**src/rtl/if_id_pipe_reg_if.sv**
```systemverilog
// Fetch/decode handshake bundle for the IF/ID skid-buffer stage.
// The stage connects through the slave modport; fetch/decode drive the master side.
interface if_id_pipe_reg_if #(
    parameter int XLEN = 32,
    parameter int SB_W = 1
);
    logic            in_valid;
    logic            in_ready;
    logic [XLEN-1:0] pc_i;
    logic [XLEN-1:0] ir_i;
    logic [SB_W-1:0] sb_i;
    logic            out_valid;
    logic            out_ready;
    logic [XLEN-1:0] pc_o;
    logic [XLEN-1:0] ir_o;
    logic [SB_W-1:0] sb_o;

    modport master (
        output in_valid, pc_i, ir_i, sb_i, out_ready,
        input  in_ready, out_valid, pc_o, ir_o, sb_o
    );

    modport slave (
        input  in_valid, pc_i, ir_i, sb_i, out_ready,
        output in_ready, out_valid, pc_o, ir_o, sb_o
    );
endinterface

```
**src/rtl/if_id_pipe_reg.sv**
```systemverilog
// Elastic IF/ID stage: 2-entry skid buffer with flush and pre-sliced RV32I fields.
// Optional stall/bubble counters are built only when IF_ID_PERF_EN is defined.
//
// state | meaning
// EMPTY | nothing held; head shows pc=0 / NOP / sb=0
// ONE   | head valid, skid unused
// FULL  | head and skid valid (skid is younger); in_ready low
module if_id_pipe_reg #(
    parameter int              XLEN      = 32,
    parameter int              SB_W      = 1,
    parameter logic [XLEN-1:0] NOP_INSTR = XLEN'(32'h00000013)
) (
    input  logic                 clk,
    input  logic                 rst,
    input  logic                 flush,
    if_id_pipe_reg_if.slave      bus,
    output logic [6:0]           opcode,
    output logic [2:0]           funct3,
    output logic [6:0]           funct7,
    output logic [4:0]           rs1,
    output logic [4:0]           rs2,
    output logic [4:0]           rd,
    output logic [31:0]          perf_stall,
    output logic [31:0]          perf_bubble
);

    typedef enum logic [1:0] {
        EMPTY = 2'd0,
        ONE   = 2'd1,
        FULL  = 2'd2
    } state_t;

    state_t          state;
    logic            in_ready_q;
    logic            out_valid_q;
    logic [XLEN-1:0] head_pc, head_ir, skid_pc, skid_ir;
    logic [SB_W-1:0] head_sb, skid_sb;
    logic            accept, pop;

    assign accept = bus.in_valid & in_ready_q;
    assign pop    = out_valid_q & bus.out_ready;

    always_ff @(posedge clk) begin
        if (rst || flush) begin
            state       <= EMPTY;
            in_ready_q  <= 1'b1;
            out_valid_q <= 1'b0;
            head_pc     <= '0;
            head_ir     <= NOP_INSTR;
            head_sb     <= '0;
        end else begin
            case (state)
                EMPTY: begin
                    if (accept) begin
                        head_pc     <= bus.pc_i;
                        head_ir     <= bus.ir_i;
                        head_sb     <= bus.sb_i;
                        state       <= ONE;
                        out_valid_q <= 1'b1;
                    end
                end
                ONE: begin
                    if (accept && pop) begin
                        head_pc <= bus.pc_i;
                        head_ir <= bus.ir_i;
                        head_sb <= bus.sb_i;
                    end else if (accept) begin
                        skid_pc    <= bus.pc_i;
                        skid_ir    <= bus.ir_i;
                        skid_sb    <= bus.sb_i;
                        state      <= FULL;
                        in_ready_q <= 1'b0;
                    end else if (pop) begin
                        // reload the bubble payload so decode never sees a stale instruction
                        head_pc     <= '0;
                        head_ir     <= NOP_INSTR;
                        head_sb     <= '0;
                        state       <= EMPTY;
                        out_valid_q <= 1'b0;
                    end
                end
                FULL: begin
                    if (pop) begin
                        head_pc    <= skid_pc;
                        head_ir    <= skid_ir;
                        head_sb    <= skid_sb;
                        state      <= ONE;
                        in_ready_q <= 1'b1;
                    end
                end
                default: begin
                    state       <= EMPTY;
                    in_ready_q  <= 1'b1;
                    out_valid_q <= 1'b0;
                    head_pc     <= '0;
                    head_ir     <= NOP_INSTR;
                    head_sb     <= '0;
                end
            endcase
        end
    end

    assign bus.in_ready  = in_ready_q;
    assign bus.out_valid = out_valid_q;
    assign bus.pc_o      = head_pc;
    assign bus.ir_o      = head_ir;
    assign bus.sb_o      = head_sb;

    assign opcode = head_ir[6:0];
    assign rd     = head_ir[11:7];
    assign funct3 = head_ir[14:12];
    assign rs1    = head_ir[19:15];
    assign rs2    = head_ir[24:20];
    assign funct7 = head_ir[31:25];

`ifdef IF_ID_PERF_EN
    logic [31:0] stall_cnt, bubble_cnt;

    always_ff @(posedge clk) begin
        if (rst) begin
            stall_cnt  <= '0;
            bubble_cnt <= '0;
        end else begin
            if (out_valid_q && !bus.out_ready && stall_cnt != 32'hFFFF_FFFF)
                stall_cnt <= stall_cnt + 32'd1;
            if (!out_valid_q && bubble_cnt != 32'hFFFF_FFFF)
                bubble_cnt <= bubble_cnt + 32'd1;
        end
    end

    assign perf_stall  = stall_cnt;
    assign perf_bubble = bubble_cnt;
`else
    assign perf_stall  = '0;
    assign perf_bubble = '0;
`endif

endmodule
```
**src/flat_wrapper.sv**
```systemverilog
// flat-port wrapper written by rule: the top's interface ports become plain ports
module if_id_pipe_reg_flat 
#(
    parameter int              XLEN      = 32,
    parameter int              SB_W      = 1,
    parameter logic [XLEN-1:0] NOP_INSTR = XLEN'(32'h00000013)
)
  (clk, rst, flush, opcode, funct3, funct7, rs1, rs2, rd, perf_stall, perf_bubble, bus_in_valid, bus_pc_i, bus_ir_i, bus_sb_i, bus_out_ready, bus_in_ready, bus_out_valid, bus_pc_o, bus_ir_o, bus_sb_o);
  if_id_pipe_reg_if #(.XLEN(XLEN), .SB_W(SB_W)) bus_i ();
  input  logic clk;
  input  logic rst;
  input  logic flush;
  output logic [6:0] opcode;
  output logic [2:0] funct3;
  output logic [6:0] funct7;
  output logic [4:0] rs1;
  output logic [4:0] rs2;
  output logic [4:0] rd;
  output logic [31:0] perf_stall;
  output logic [31:0] perf_bubble;
  input wire logic [$bits(bus_i.in_valid)-1:0] bus_in_valid;
  input wire logic [$bits(bus_i.pc_i)-1:0] bus_pc_i;
  input wire logic [$bits(bus_i.ir_i)-1:0] bus_ir_i;
  input wire logic [$bits(bus_i.sb_i)-1:0] bus_sb_i;
  input wire logic [$bits(bus_i.out_ready)-1:0] bus_out_ready;
  output wire logic [$bits(bus_i.in_ready)-1:0] bus_in_ready;
  output wire logic [$bits(bus_i.out_valid)-1:0] bus_out_valid;
  output wire logic [$bits(bus_i.pc_o)-1:0] bus_pc_o;
  output wire logic [$bits(bus_i.ir_o)-1:0] bus_ir_o;
  output wire logic [$bits(bus_i.sb_o)-1:0] bus_sb_o;
  assign bus_i.in_valid = bus_in_valid;
  assign bus_i.pc_i = bus_pc_i;
  assign bus_i.ir_i = bus_ir_i;
  assign bus_i.sb_i = bus_sb_i;
  assign bus_i.out_ready = bus_out_ready;
  assign bus_in_ready = bus_i.in_ready;
  assign bus_out_valid = bus_i.out_valid;
  assign bus_pc_o = bus_i.pc_o;
  assign bus_ir_o = bus_i.ir_o;
  assign bus_sb_o = bus_i.sb_o;
  if_id_pipe_reg #(.XLEN(XLEN), .SB_W(SB_W), .NOP_INSTR(NOP_INSTR)) u_core (.clk(clk), .rst(rst), .flush(flush), .bus(bus_i), .opcode(opcode), .funct3(funct3), .funct7(funct7), .rs1(rs1), .rs2(rs2), .rd(rd), .perf_stall(perf_stall), .perf_bubble(perf_bubble));
endmodule
```
**config.mk**
```make
export PLATFORM = asap7
export DESIGN_NAME = if_id_pipe_reg_flat
export DESIGN_NICKNAME = d
export VERILOG_FILES = /design/src/rtl/if_id_pipe_reg_if.sv /design/src/rtl/if_id_pipe_reg.sv /design/src/flat_wrapper.sv
export SDC_FILE = /design/constraint.sdc
export NUM_CORES = 1
export LEC_CHECK = 0
export BUFFER_PORTS_ARGS = -buffer_cell BUFx2_ASAP7_75t_R
export CORE_ASPECT_RATIO = 0.7
export CORE_UTILIZATION = 49
export CORNER = BC
export DETAILED_ROUTE_END_ITERATION = 6
export HOLD_SLACK_MARGIN = 15.0
export MAX_ROUTING_LAYER = M5
export PLACE_DENSITY = 0.79
export SLEW_MARGIN = 20
export SYNTH_ARGS = -nofsm -noshare
export SYNTH_HDL_FRONTEND = slang
export SYNTH_SLANG_ARGS = --single-unit
export TNS_END_PERCENT = 10
```
**constraint.sdc**
```tcl
# times in ps, capacitances in fF
create_clock -name clk -period 183 [get_ports clk]
set_clock_uncertainty 15 [all_clocks]
set_input_delay 9.15 -clock clk [delete_from_list [all_inputs] [get_ports clk]]
set_output_delay 9.15 -clock clk [all_outputs]
set_load 2 [all_outputs]
```
# Word level (Yosys, flattened, before mapping)
# Index checks and enable logic that the tools add are counted.
[classes]
n_eq_ne = 11
mux = 31
bitwise_logic = 6
n_reduce_logical = 8
[ops]
columns = ["cell", "n"]
rows = [
  ["32-bit two-way mux", 10],
  ["32-bit case mux with 3 select lines", 2],
  ["4-bit AND reduction", 4],
  ["1-bit two-way mux", 10],
  ["2-bit two-way mux", 5],
  ["1-bit case mux with 3 select lines", 3],
  ["2-bit by 1-bit != test with 1-bit output (second input constant)", 4],
  ["3-bit by 1-bit != test with 1-bit output (second input constant)", 2],
  ["2-bit case mux with 3 select lines", 1],
  ["5-bit AND reduction", 1],
  ["2-bit != test (second input constant)", 2],
  ["1-bit NOT", 4],
  ["3-bit != test (second input constant)", 1],
  ["1-bit bitwise AND", 2],
  ["2-bit by 1-bit equality test with 1-bit output (second input constant)", 1],
  ["2-bit equality test (second input constant)", 1],
  ["2-bit zero test", 1],
  ["1-bit logical AND", 1],
  ["1-bit logical OR", 1],
]
[totals]
ff_bits = 134
input_bits = 70
output_inout_bits = 163
word_cells = 65

# Depth between registers and ports, before layout
# Gate-level depths: netlist (run 1).
[depth]
depth_word = 5
ltp_mapped = 7
depth_no_buf = 4

# Worst setup path after synthesis (run 1)
# No wires, ideal clock.
[synth_timing]
path_kind = "register -> register"
startpoint = "reg u_core.state[0]"
endpoint = "reg u_core.skid_pc[23]"
arrival_ps = 159.1
t_required_ps = 152.9
slack_ps = -6.1
stages_incl_launch_ff = 8
synth_period_minus_slack_ps = 189.1
path_cell_list = "DFFHQNx1 -> BUFx6f -> INVx2 -> AND4x1 -> BUFx6f -> BUFx3 -> AO21x1 -> OA21x2"
[synth_via]
elab_chain_len = 2
[synth_rtl]
columns = ["item", "line_no", "text"]
rows = [
  ["start: declaration", "if_id_pipe_reg.sv:33", "state_t state;"],
  ["start signal: assignment", "if_id_pipe_reg.sv:45", "state <= EMPTY;"],
  ["start signal: assignment", "if_id_pipe_reg.sv:58", "state <= ONE;"],
  ["start signal: assignment", "if_id_pipe_reg.sv:71", "state <= FULL;"],
  ["2-bit by 1-bit equality test with 1-bit output", "if_id_pipe_reg.sv:52", "case (state)"],
  ["4-bit AND reduction (no line)", "--", ""],
  ["end signal: assignment", "if_id_pipe_reg.sv:68", "skid_pc <= bus.pc_i;"],
  ["end: declaration", "if_id_pipe_reg.sv:36", "logic [XLEN-1:0] head_pc, head_ir, skid_pc, skid_ir;"],
]
# No other way between the ends.
# A chain may end at the register's enable or synchronous reset.

# Final worst setup path (run 1)
[layout_timing]
startpoint = "reg u_core.state[1]"
endpoint = "reg u_core.head_ir[21] (netlist: u_core.bus.ir_o[21])"
[layout_via]
elab_chain_len = 3
elab_cells_between_ends = 9
[layout_rtl]
columns = ["item", "line_no", "text"]
rows = [
  ["2-bit by 1-bit equality test with 1-bit output (tied with other cells)", "if_id_pipe_reg.sv:52", ""],
  ["3-bit != test (no line) (tied with other cells)", "--", ""],
  ["4-bit AND reduction (no line)", "--", ""],
  ["end signal: assignment", "if_id_pipe_reg.sv:56", "head_ir <= bus.ir_i;"],
  ["end signal: assignment", "if_id_pipe_reg.sv:65", "head_ir <= bus.ir_i;"],
  ["end signal: assignment", "if_id_pipe_reg.sv:85", "head_ir <= skid_ir;"],
  ["end: declaration", "if_id_pipe_reg.sv:36", ""],
]
# Parallel ways exist; a longest one is shown, timed or not.

==> results.yml, run 1 <==
detailed_routing:
  avgViaCountPerCell: 6.791
  post-route-drc-count: 0
  ant_nets: 0
  route.vias.total: 10160
  m2_length_um: 1122
  dr_wl_m4_um: 396
  wire_per_inst_um: 2.111
  dr.pass1.iters: 4
  routed_wl_um: 3158
  drt_iter0_drc: 218
  route.m3.wl_um: 1510
final_layout:
  layout_commonest_cell: "BUFx2"
  fin_nets: 1463
  fillCellCount: 868
  antenna_cells: 0
  final_cell_count_no_fill: 1496
  drive_above_1_share: 0.5292
  multi_input_area_sq_um: 46.92
  seq_area_sq_um: 39.12
  final_cell_mix: "BUFx2 (547), INVx1 (133), AO21x1 (132), DFFHQNx1 (131), AND3x1 (65)"
  fin_util: 0.7214
  area_delta_synth_final_pct: 45.52
power:
  p_per_area_nw_per_um2: 24490
  irDropWorstVdd_mv: 8.143
  p_leak_nw: 91.80
worst_hold_path:
  hold_start: "bus_ir_i[22]"
  hp-class: "in -> reg"
floorplan:
  ioPinCount: 233
  die_w_um: 19.50
  start_util: 0.4958
  core_region_area_sq_um: 211.9
  dieArea_sq_um: 277.9
  num_rows: 45
  die_y_um: 14.25
setup_path:
  endpoint: "u_core.bus.ir_o[21]"
  r2r_cells: 4
  start_kind: "register"
  endpoint_kind: "register"
  worstReg2RegEnd: "u_core.bus.ir_o[21]"
  criticalPathCategory: "reg -> reg"
  r2r_slack_ps: -20
  worstReg2RegStart: "u_core.state[1]"
  crit_required_ps: 223
  cp_data_arrival_time_ps: 243
  cp-startpoint: "u_core.state[1]"
  critical_path.max_fanout: 35
sta:
  period_share: 1.109
  layout_min_cycle_time_ps: 203.0
  holdWs_ps: 16.24
  fmax_mhz: 4927
  finalHoldViolCount: 0
  worstMarginPinSlew_ps: 153.3
  setup_violations: 130
  max_slew_margin: 0.5210
  drv_slew: 0
  setup_slack_ps: -19.98
  rsz0062_at_grt: "yes"
yosys:
  netlist_instances: 865
  synth_xor_area_frac: 0.001665
  ys_types: 24
  yosys.area_share.adder: 0
  synth.yosys.seq_area_share: 0.3719
  yosys.area.top_type: "DFFHQNx1"
  yosysWarningCount: 1
  synth_top_area_share: 0.3719
  synth_compound_area_frac: 0.3165
  synthSimpleGateAreaFrac: 0.1235
  synth.area.top_cells: "DFFHQNx1 (37%), AOI221x1 (12%), AO21x1 (11%)"
  async_flop_share: 0
  synth_seq_cells: 134
  synth_comb_area_leader: "compound AO/OA/AOI/OAI gates"
  syn_area_sq_um: 105.1
  synth_ff_type: "DFFHQNx1"
  synth.avg_cell_area_sq_um: 0.1215
clock_tree:
  cts_sinks: 134
  numCtsBuffers: 17
  clkLatencyLatePin_ps: 62
  clockBufferDepth: 2
  htree_levels: 4
  clkSlewWorstSetupHoldPaths_ps: 12
  cts_root_buffer: "BUFx4"
  cts_tree: "built"
global_route:
  grt_pass1_wl_um: 4282
  grt_pass1_vias: 8693
  grt_max_degree: 37
  grt-ovfl-total: 0
  grt_use_total: 0.1529
status:
  status: "finished with violations"
  violations: "negative setup slack"
placement:
  dp.cells: 1058
  gp_congestion: 0.5773
  hpwl_um: 1635
  port_buffers: 168
run:
  maxCapViolCount: 0
[power by group]
part           internal [mW]  switching, mW  total, mW
Sequential              1.36         0.0887       1.44
Combinational          0.472          0.403      0.875
Clock                  0.910          0.515       1.43
Total                   2.74           1.01       3.74
[routing by layer]
layer	vias up	global-route usage	share of wire
M7	-	-	0
M6	0	-	0
M5	0	0.03676	0.041
M4	193	0.03733	0.13
M3	928	0.2252	0.48
M2	5208	0.2746	0.36
M1	3831	-	-
[cell families (layout without fill, tap and decap cells)]
kind of cell,after synthesis,in the layout
AO/OA/AOI/OAI,272,274
AND/OR/NAND/NOR,147,148
buffers and inverters,310,785
flip-flops,134,134
XOR/XNOR,1,1
other,1,64
[registers in the layout (all words and copies together) (netlist names), 2 cells and up]
name,flops
u_core.bus.pc_o,32
u_core.bus.ir_o,32
u_core.state,2
u_core.skid_pc,32
u_core.skid_ir,32
[what timing repair did]
action | in CTS | in global routing
hold buffers | 220 | 160
setup endpoints to repair | 131 | 132
setup buffers | 1 | 5
gates cloned | 6 | 14
pin swaps | 0 | 23
hold endpoints to repair | 134 | 134
gates resized for setup | 21 | 48
[final cells by class]
| type | instances | share of cell area |
|---|---|---|
| clock buffer | 24 | 0.03672 |
| clock inverter | 8 | 0.006485 |
| inverter | 137 | 0.03958 |
| multi-input combinational | 423 | 0.3069 |
| sequential | 134 | 0.2559 |
| tap | 90 | 0.01717 |
| tie | 64 | 0.01831 |
| timing repair buffer | 616 | 0.3190 |
[worst max-delay path: stages (launching register included)]
cell and delay (ps):
DFFHQNx2 51, BUFx3 34, NAND2x1 31, AO21x1 17, AOI221x1 12
[worst min path at each step]
stage,cells past startpoint,to,slack (ps)
finish,8,u_core.skid_ir[22],16
global route,8,u_core.skid_ir[22],15
CTS,3,u_core.bus.in_ready,-40
detailed placement,2,u_core.skid_pc[23],13
global placement,2,u_core.skid_pc[23],13
floorplan,1,u_core.skid_pc[23],-0.3
[cell usage after synthesis, types with 3 or more instances]
library cell,number
BUFx6f,10
BUFx3,11
INVx1,134
OR2x2,4
NAND2x1,65
OA211x2,63
OA21x2,7
AO21x1,134
DFFHQNx1,134
BUFx2,152
AOI221x1,62
OR3x1,5
OA22x2,4
AND3x1,65
INVx2,3
[through the flow]
stage	worst slack (ps)	TNS, ps	power [mW]	cell area [sq um]
detailed placement	-12.60	-1211	2.113	114.6
global route	-21.36	-1876	3.817	152.9
global placement	-10.70	-1030	2.107	114.6
CTS	-9.173	-758.4	3.622	138.2
finish	-19.98	-1455	3.744	152.9
floorplan	-0.8028	-18.17	2.016	108.4
(Power assumes the default switching activity.)
==> run 2, diff against run 1 <==
SETUP_SLACK_MARGIN = 50.0   (was unset)
==> run 2 against run 1 <==
The flow still finishes with violations (negative setup slack). Clock power about the same. Largest cell class unchanged. Combinational power barely moved. Critical path type unchanged. Die area did not move. Via count shrank 2.5%. Global-route usage is 0.098 points lower. Clock-buffer cell count unchanged. Highest routed layer unchanged.
==> results.yml, run 2 (same netlist as run 1, synthesis figures left out) <==
worst_hold_path:
  hp-class: "in -> reg"
  hold_depth: 8
status:
  status: "finished with violations"
  violations: "negative setup slack"
power:
  clock_power_share: 0.381
  p_leak_nw: 92.32
  p_per_area_nw_per_um2: 24630
  switching_power_mw: 1.003
  swShare: 0.2677
  internal-power_mw: 2.743
  irDropWorstVdd_mv: 8.591
  seqPwrFrac: 0.386
  combPwrFrac: 0.233
sta:
  period_share: 1.108
  drv_slew: 0
  rsz0062_at_grt: "yes"
  tns_ps: -1450
  worstMarginPinSlew_ps: 140.5
  finalHoldViolCount: 0
  layout_min_cycle_time_ps: 202.8
  setup_violations: 130
  setup_slack_ps: -19.77
  fmax_mhz: 4932
  max_slew_margin: 0.5610
setup_path:
  cp_data_arrival_time_ps: 235
  start_kind: "register"
  max_stage_delay_ps: 46
  crit_required_ps: 215
  r2r_cells: 6
  cp_cell_sequence: "BUFx3 > NAND2x1 > AO21x2 > BUFx6f > OA211x2 > AOI221x1"
  endpoint_kind: "register"
  cp_slowest_cell: "DFFHQNx2"
  criticalPathCategory: "reg -> reg"
  critical_path.max_fanout: 24
floorplan:
  num_rows: 45
  dieArea_sq_um: 277.9
  core_region_area_sq_um: 211.9
  start_util: 0.4958
  die_w_um: 19.50
  ioPinCount: 233
  die_y_um: 14.25
global_route:
  grt-ovfl-total: 0
  grt_pass1_wl_um: 4267
  grt_max_degree: 37
  top_usage_layer: "M2"
  use_m2: 0.2754
  use_m3: 0.2239
  grt_use_total: 0.1519
  grt_pass1_vias: 8680
  use_m4: 0.03677
final_layout:
  drive_above_1_share: 0.5245
  final_cell_mix: "BUFx2 (447), AO21x1 (132), INVx1 (131), DFFHQNx1 (131), BUFx3 (117)"
  fillCellCount: 884
  area_delta_synth_final_pct: 44.78
  fin_nets: 1445
  antenna_cells: 0
  layout_commonest_cell: "BUFx2"
  fin_util: 0.7178
detailed_routing:
  routed_wl_um: 3014
  dr.pass1.iters: 4
  drt_iter0_drc: 231
  route.vias.total: 9909
  avgViaCountPerCell: 6.704
  post-route-drc-count: 0
  wire_per_inst_um: 2.039
  ant_nets: 0
clock_tree:
  htree_levels: 4
  clockBufferDepth: 2
  cts_sinks: 134
  cts_root_buffer: "BUFx4"
  clkSlewWorstSetupHoldPaths_ps: 12
  cts_tree: "built"
  numCtsBuffers: 17
  clkLatencyLatePin_ps: 62
placement:
  hpwl_um: 1635
  gp_congestion: 0.5773
  port_buffers: 168
run:
  maxCapViolCount: 0
==> run 2: cell count changes in the layout (fill, tap and decap cells not counted) <==
cell and delta:
NAND2x2 -1, BUFx5 +1, INVx2 +2, BUFx2 -100, INVx1 -2, BUFx6f -9, BUFx4f -4, AO21x2 -1
BUFx3 +96
==> run 2: final timing paths <==
kind / startpoint / to / slack (ps)
worst max register to register: u_core.state[0] / u_core.bus.ir_o[26] / -20
worst min register to register: u_core.bus.ir_o[25] / u_core.bus.ir_o[25] / 28
worst max-delay path: u_core.state[0] / u_core.bus.ir_o[26] / -20
worst min-delay path: bus_ir_i[22] / u_core.skid_ir[22] / 16
==> run 2: metal layers <==
metal,vias up,wire length (um)
M1,3792,-
M2,5073,1074
M3,866,1460
M4,178,354
M5,0,125
M6,0,0
M7,-,0
==> run 2: metrics by stage <==
step / cell area, sq um / hold slack, ps / std cells / worst slack [ps] / power, mW
6_report: 152.1 / 16.09 / 1478 / -19.77 / 3.746
5_1_grt: 152.1 / 14.89 / 1478 / -21.28 / 3.819
4_1_cts: 140.1 / -39.84 / 1320 / -9.173 / 3.645
3_5_place_dp: 114.6 / 12.74 / 1058 / -12.60 / 2.113
3_3_place_gp: 114.6 / 12.90 / 1058 / -10.70 / 2.107
2_1_floorplan: 108.4 / -0.2778 / 928 / -0.8028 / 2.016
==> run 2: critical path: cells and delay by family, from the launching register on <==
family / cells / cell delay [ps]
AOI/OAI and AO/OA: 3 / 76
buffers and inverters: 2 / 36
and+or+nand+nor: 1 / 6
DFF: 1 / 46
==> run 2: repair_timing <==
| action | 4_1_cts | 5_1_grt |
|---|---|---|
| setup endpoints to repair | 233 | 233 |
| endpoints found under the hold margin | 134 | 134 |
| hold buffers | 223 | 155 |
| gates cloned | 6 | 2 |
| setup buffers | 1 | 1 |
| pin swaps | 1 | 17 |
| resized for setup | 128 | 9 |
==> run 2: layout make-up <==
cell class	count	area (sq um)	area share
Clock buffer	24	5.613	0.03690
Multi-Input combinational cell	421	46.67	0.3068
Tie cell	64	2.799	0.01840
Tap cell	90	2.624	0.01725
Sequential cell	134	39.12	0.2572
Timing Repair Buffer	600	48.22	0.3170
Clock inverter	8	0.9914	0.006518
Inverter	137	6.080	0.03997
==> run 2: power groups by stage <==
stage	logic [mW]	clock network (mW)	registers, mW
6_report	0.874	1.43	1.44
2_1_floorplan	0.554	0	1.46
3_3_place_gp	0.634	0	1.47
5_1_grt	0.908	1.46	1.45
4_1_cts	0.779	1.42	1.44
3_5_place_dp	0.640	0	1.47
==> run 3, diff against run 2 <==
CORE_MARGIN = 1.2   (was unset)
CORE_UTILIZATION = 33   (was 49)
PLACE_DENSITY = unset   (was 0.79)
==> run 3 against run 2 <==
The flow still finishes with violations (negative setup slack). Global-route usage down 4.3 points. Sequential power about the same. Wire length up 2.7%. Core utilization down 22 points. Power up 13%. Worst setup slack better by 9.5 ps. Flip-flop and latch count unchanged. First-iteration DRC count down 34%. Register-to-register slack better by 9 ps.
==> results.yml, run 3 (same netlist as run 1, synthesis figures left out) <==
setup_path:
  criticalPathCategory: "reg -> reg"
  max_stage_delay_ps: 49
  start_kind: "register"
  cp_num_buf_inv: 1
  cp_slowest_cell: "DFFHQNx2"
  cp_cell_sequence: "XNOR2x1 > AO21x2 > BUFx3 > OA211x2 > AOI221x1"
  crit_required_ps: 210
  endpoint_kind: "register"
  cp_top_family: "compound AO/OA/AOI/OAI gates"
  cp_data_arrival_time_ps: 220
  critical_path.max_fanout: 16
sta:
  holdWs_ps: 12.51
  setup_violations: 126
  rsz0062_at_grt: "yes"
  worstMarginPinSlew_ps: 87.68
  fmax_mhz: 5174
  drv_slew: 0
  period_share: 1.056
  max_slew_margin: 0.7260
  layout_min_cycle_time_ps: 193.3
  setup_slack_ps: -10.29
  finalHoldViolCount: 0
detailed_routing:
  drt_iter0_drc: 152
  route.vias.total: 9713
  post-route-drc-count: 0
  wire_per_inst_um: 2.069
  m2_length_um: 1259
  routed_wl_um: 3095
  avgViaCountPerCell: 6.493
  dr_wl_m4_um: 259
  route.m3.wl_um: 1403
  dr.pass1.iters: 6
  ant_nets: 0
placement:
  place_area_sq_um: 115.4
  gp_congestion: 0.5809
  dp.cells: 1082
  port_buffers: 168
  hpwl_um: 1896
final_layout:
  fin_nets: 1446
  fin_util: 0.5001
  area_delta_synth_final_pct: 47.66
  final_cell_mix: "BUFx2 (443), AO21x1 (132), DFFHQNx1 (132), INVx1 (131), BUFx3 (126)"
  drive_above_1_share: 0.5238
  fin_area_sq_um: 155.1
  final_cell_count_no_fill: 1496
  layout_commonest_cell: "BUFx2"
  antenna_cells: 0
clock_tree:
  cts_tree: "built"
  htree_levels: 4
  cts_sinks: 134
  clkLatencyLatePin_ps: 65
  clkSlewWorstSetupHoldPaths_ps: 10
  numCtsBuffers: 17
  cts_root_buffer: "BUFx8"
  clockBufferDepth: 2
global_route:
  use_m4: 0.02539
  grt_pass1_wl_um: 4415
  use_m2: 0.2031
  top_usage_layer: "M2"
  grt_pass1_vias: 8611
  grt-ovfl-total: 0
  use_m3: 0.1504
  grt_max_degree: 34
  grt_use_total: 0.1086
power:
  clock_power_share: 0.453
  irDropWorstVdd_mv: 12.23
  internal-power_mw: 3.185
  swShare: 0.2444
  p_per_area_nw_per_um2: 27170
  p_leak_nw: 95.72
  switching_power_mw: 1.030
  combPwrFrac: 0.204
  seqPwrFrac: 0.343
  finalPower_mw: 4.216
status:
  violations: "negative setup slack"
  status: "finished with violations"
worst_hold_path:
  hp-class: "in -> reg"
floorplan:
  die_y_um: 17.33
  die_w_um: 23.73
  ioPinCount: 233
  core_region_area_sq_um: 310.2
  num_rows: 54
  dieArea_sq_um: 411.1
  start_util: 0.3387
run:
  maxCapViolCount: 0
## run 3: power groups by stage
stage	Combinational [mW]	Clock, mW	Sequential (mW)
after floorplan	0.554	0	1.46
after global placement	0.640	0	1.48
after detailed placement	0.644	0	1.47
after CTS	0.778	1.92	1.45
after global routing	0.902	1.97	1.45
final	0.861	1.91	1.44
## run 3: path summary, 6_finish.rpt
| kind | from | endpoint | slack (ps) | depth (start not counted) |
|---|---|---|---|---|
| max | u_core.state[0] | u_core.bus.ir_o[9] | -10 | 5 |
| min | bus_out_ready | u_core.bus.ir_o[22] | 13 | 6 |
| max reg2reg | u_core.state[0] | u_core.bus.ir_o[9] | -10 | 5 |
| min reg2reg | u_core.skid_ir[2] | u_core.bus.ir_o[2] | 28 | 2 |
## run 3: cell type report
class | count | area (sq um)
fillers | 1625 | 155.1
repair buffers | 601 | 48.51
multi-input cells | 421 | 46.71
flip-flops and latches | 134 | 39.10
clock buffers | 27 | 8.427
inverters | 137 | 6.080
well taps | 108 | 3.149
tie cells | 64 | 2.799
clock inverters | 4 | 0.3499
## run 3: worst register-to-register path, delay by kind of cell, from the launching register on
family,cells,stage delay [ps]
AO/OA/AOI/OAI,3,71
flip-flops,1,49
buffers and inverters,1,26
XOR/XNOR,1,19
## run 3: stage by stage
step	setup TNS [ps]	setup slack, ps
2_1_floorplan	-18.17	-0.8028
3_3_place_gp	-1208	-15.22
3_5_place_dp	-1392	-16.13
4_1_cts	-1081	-10.29
5_1_grt	-1285	-13.75
6_report	-772.2	-10.29
## run 3: per-layer routing
metal / share of wire / vias to the layer above
M7: 0 / -
M5: 0.056 / 0
M3: 0.45 / 650
M1: - / 3793
M4: 0.084 / 188
M2: 0.41 / 5082
M6: 0 / 0
## run 3: timing repair
action,4_1_cts,5_1_grt
cloned,2,5
resized for setup,118,19
hold buffers,226,148
setup buffers,0,2
endpoints found under the hold margin,134,123
pin swaps,0,27
setup endpoints to repair,233,233
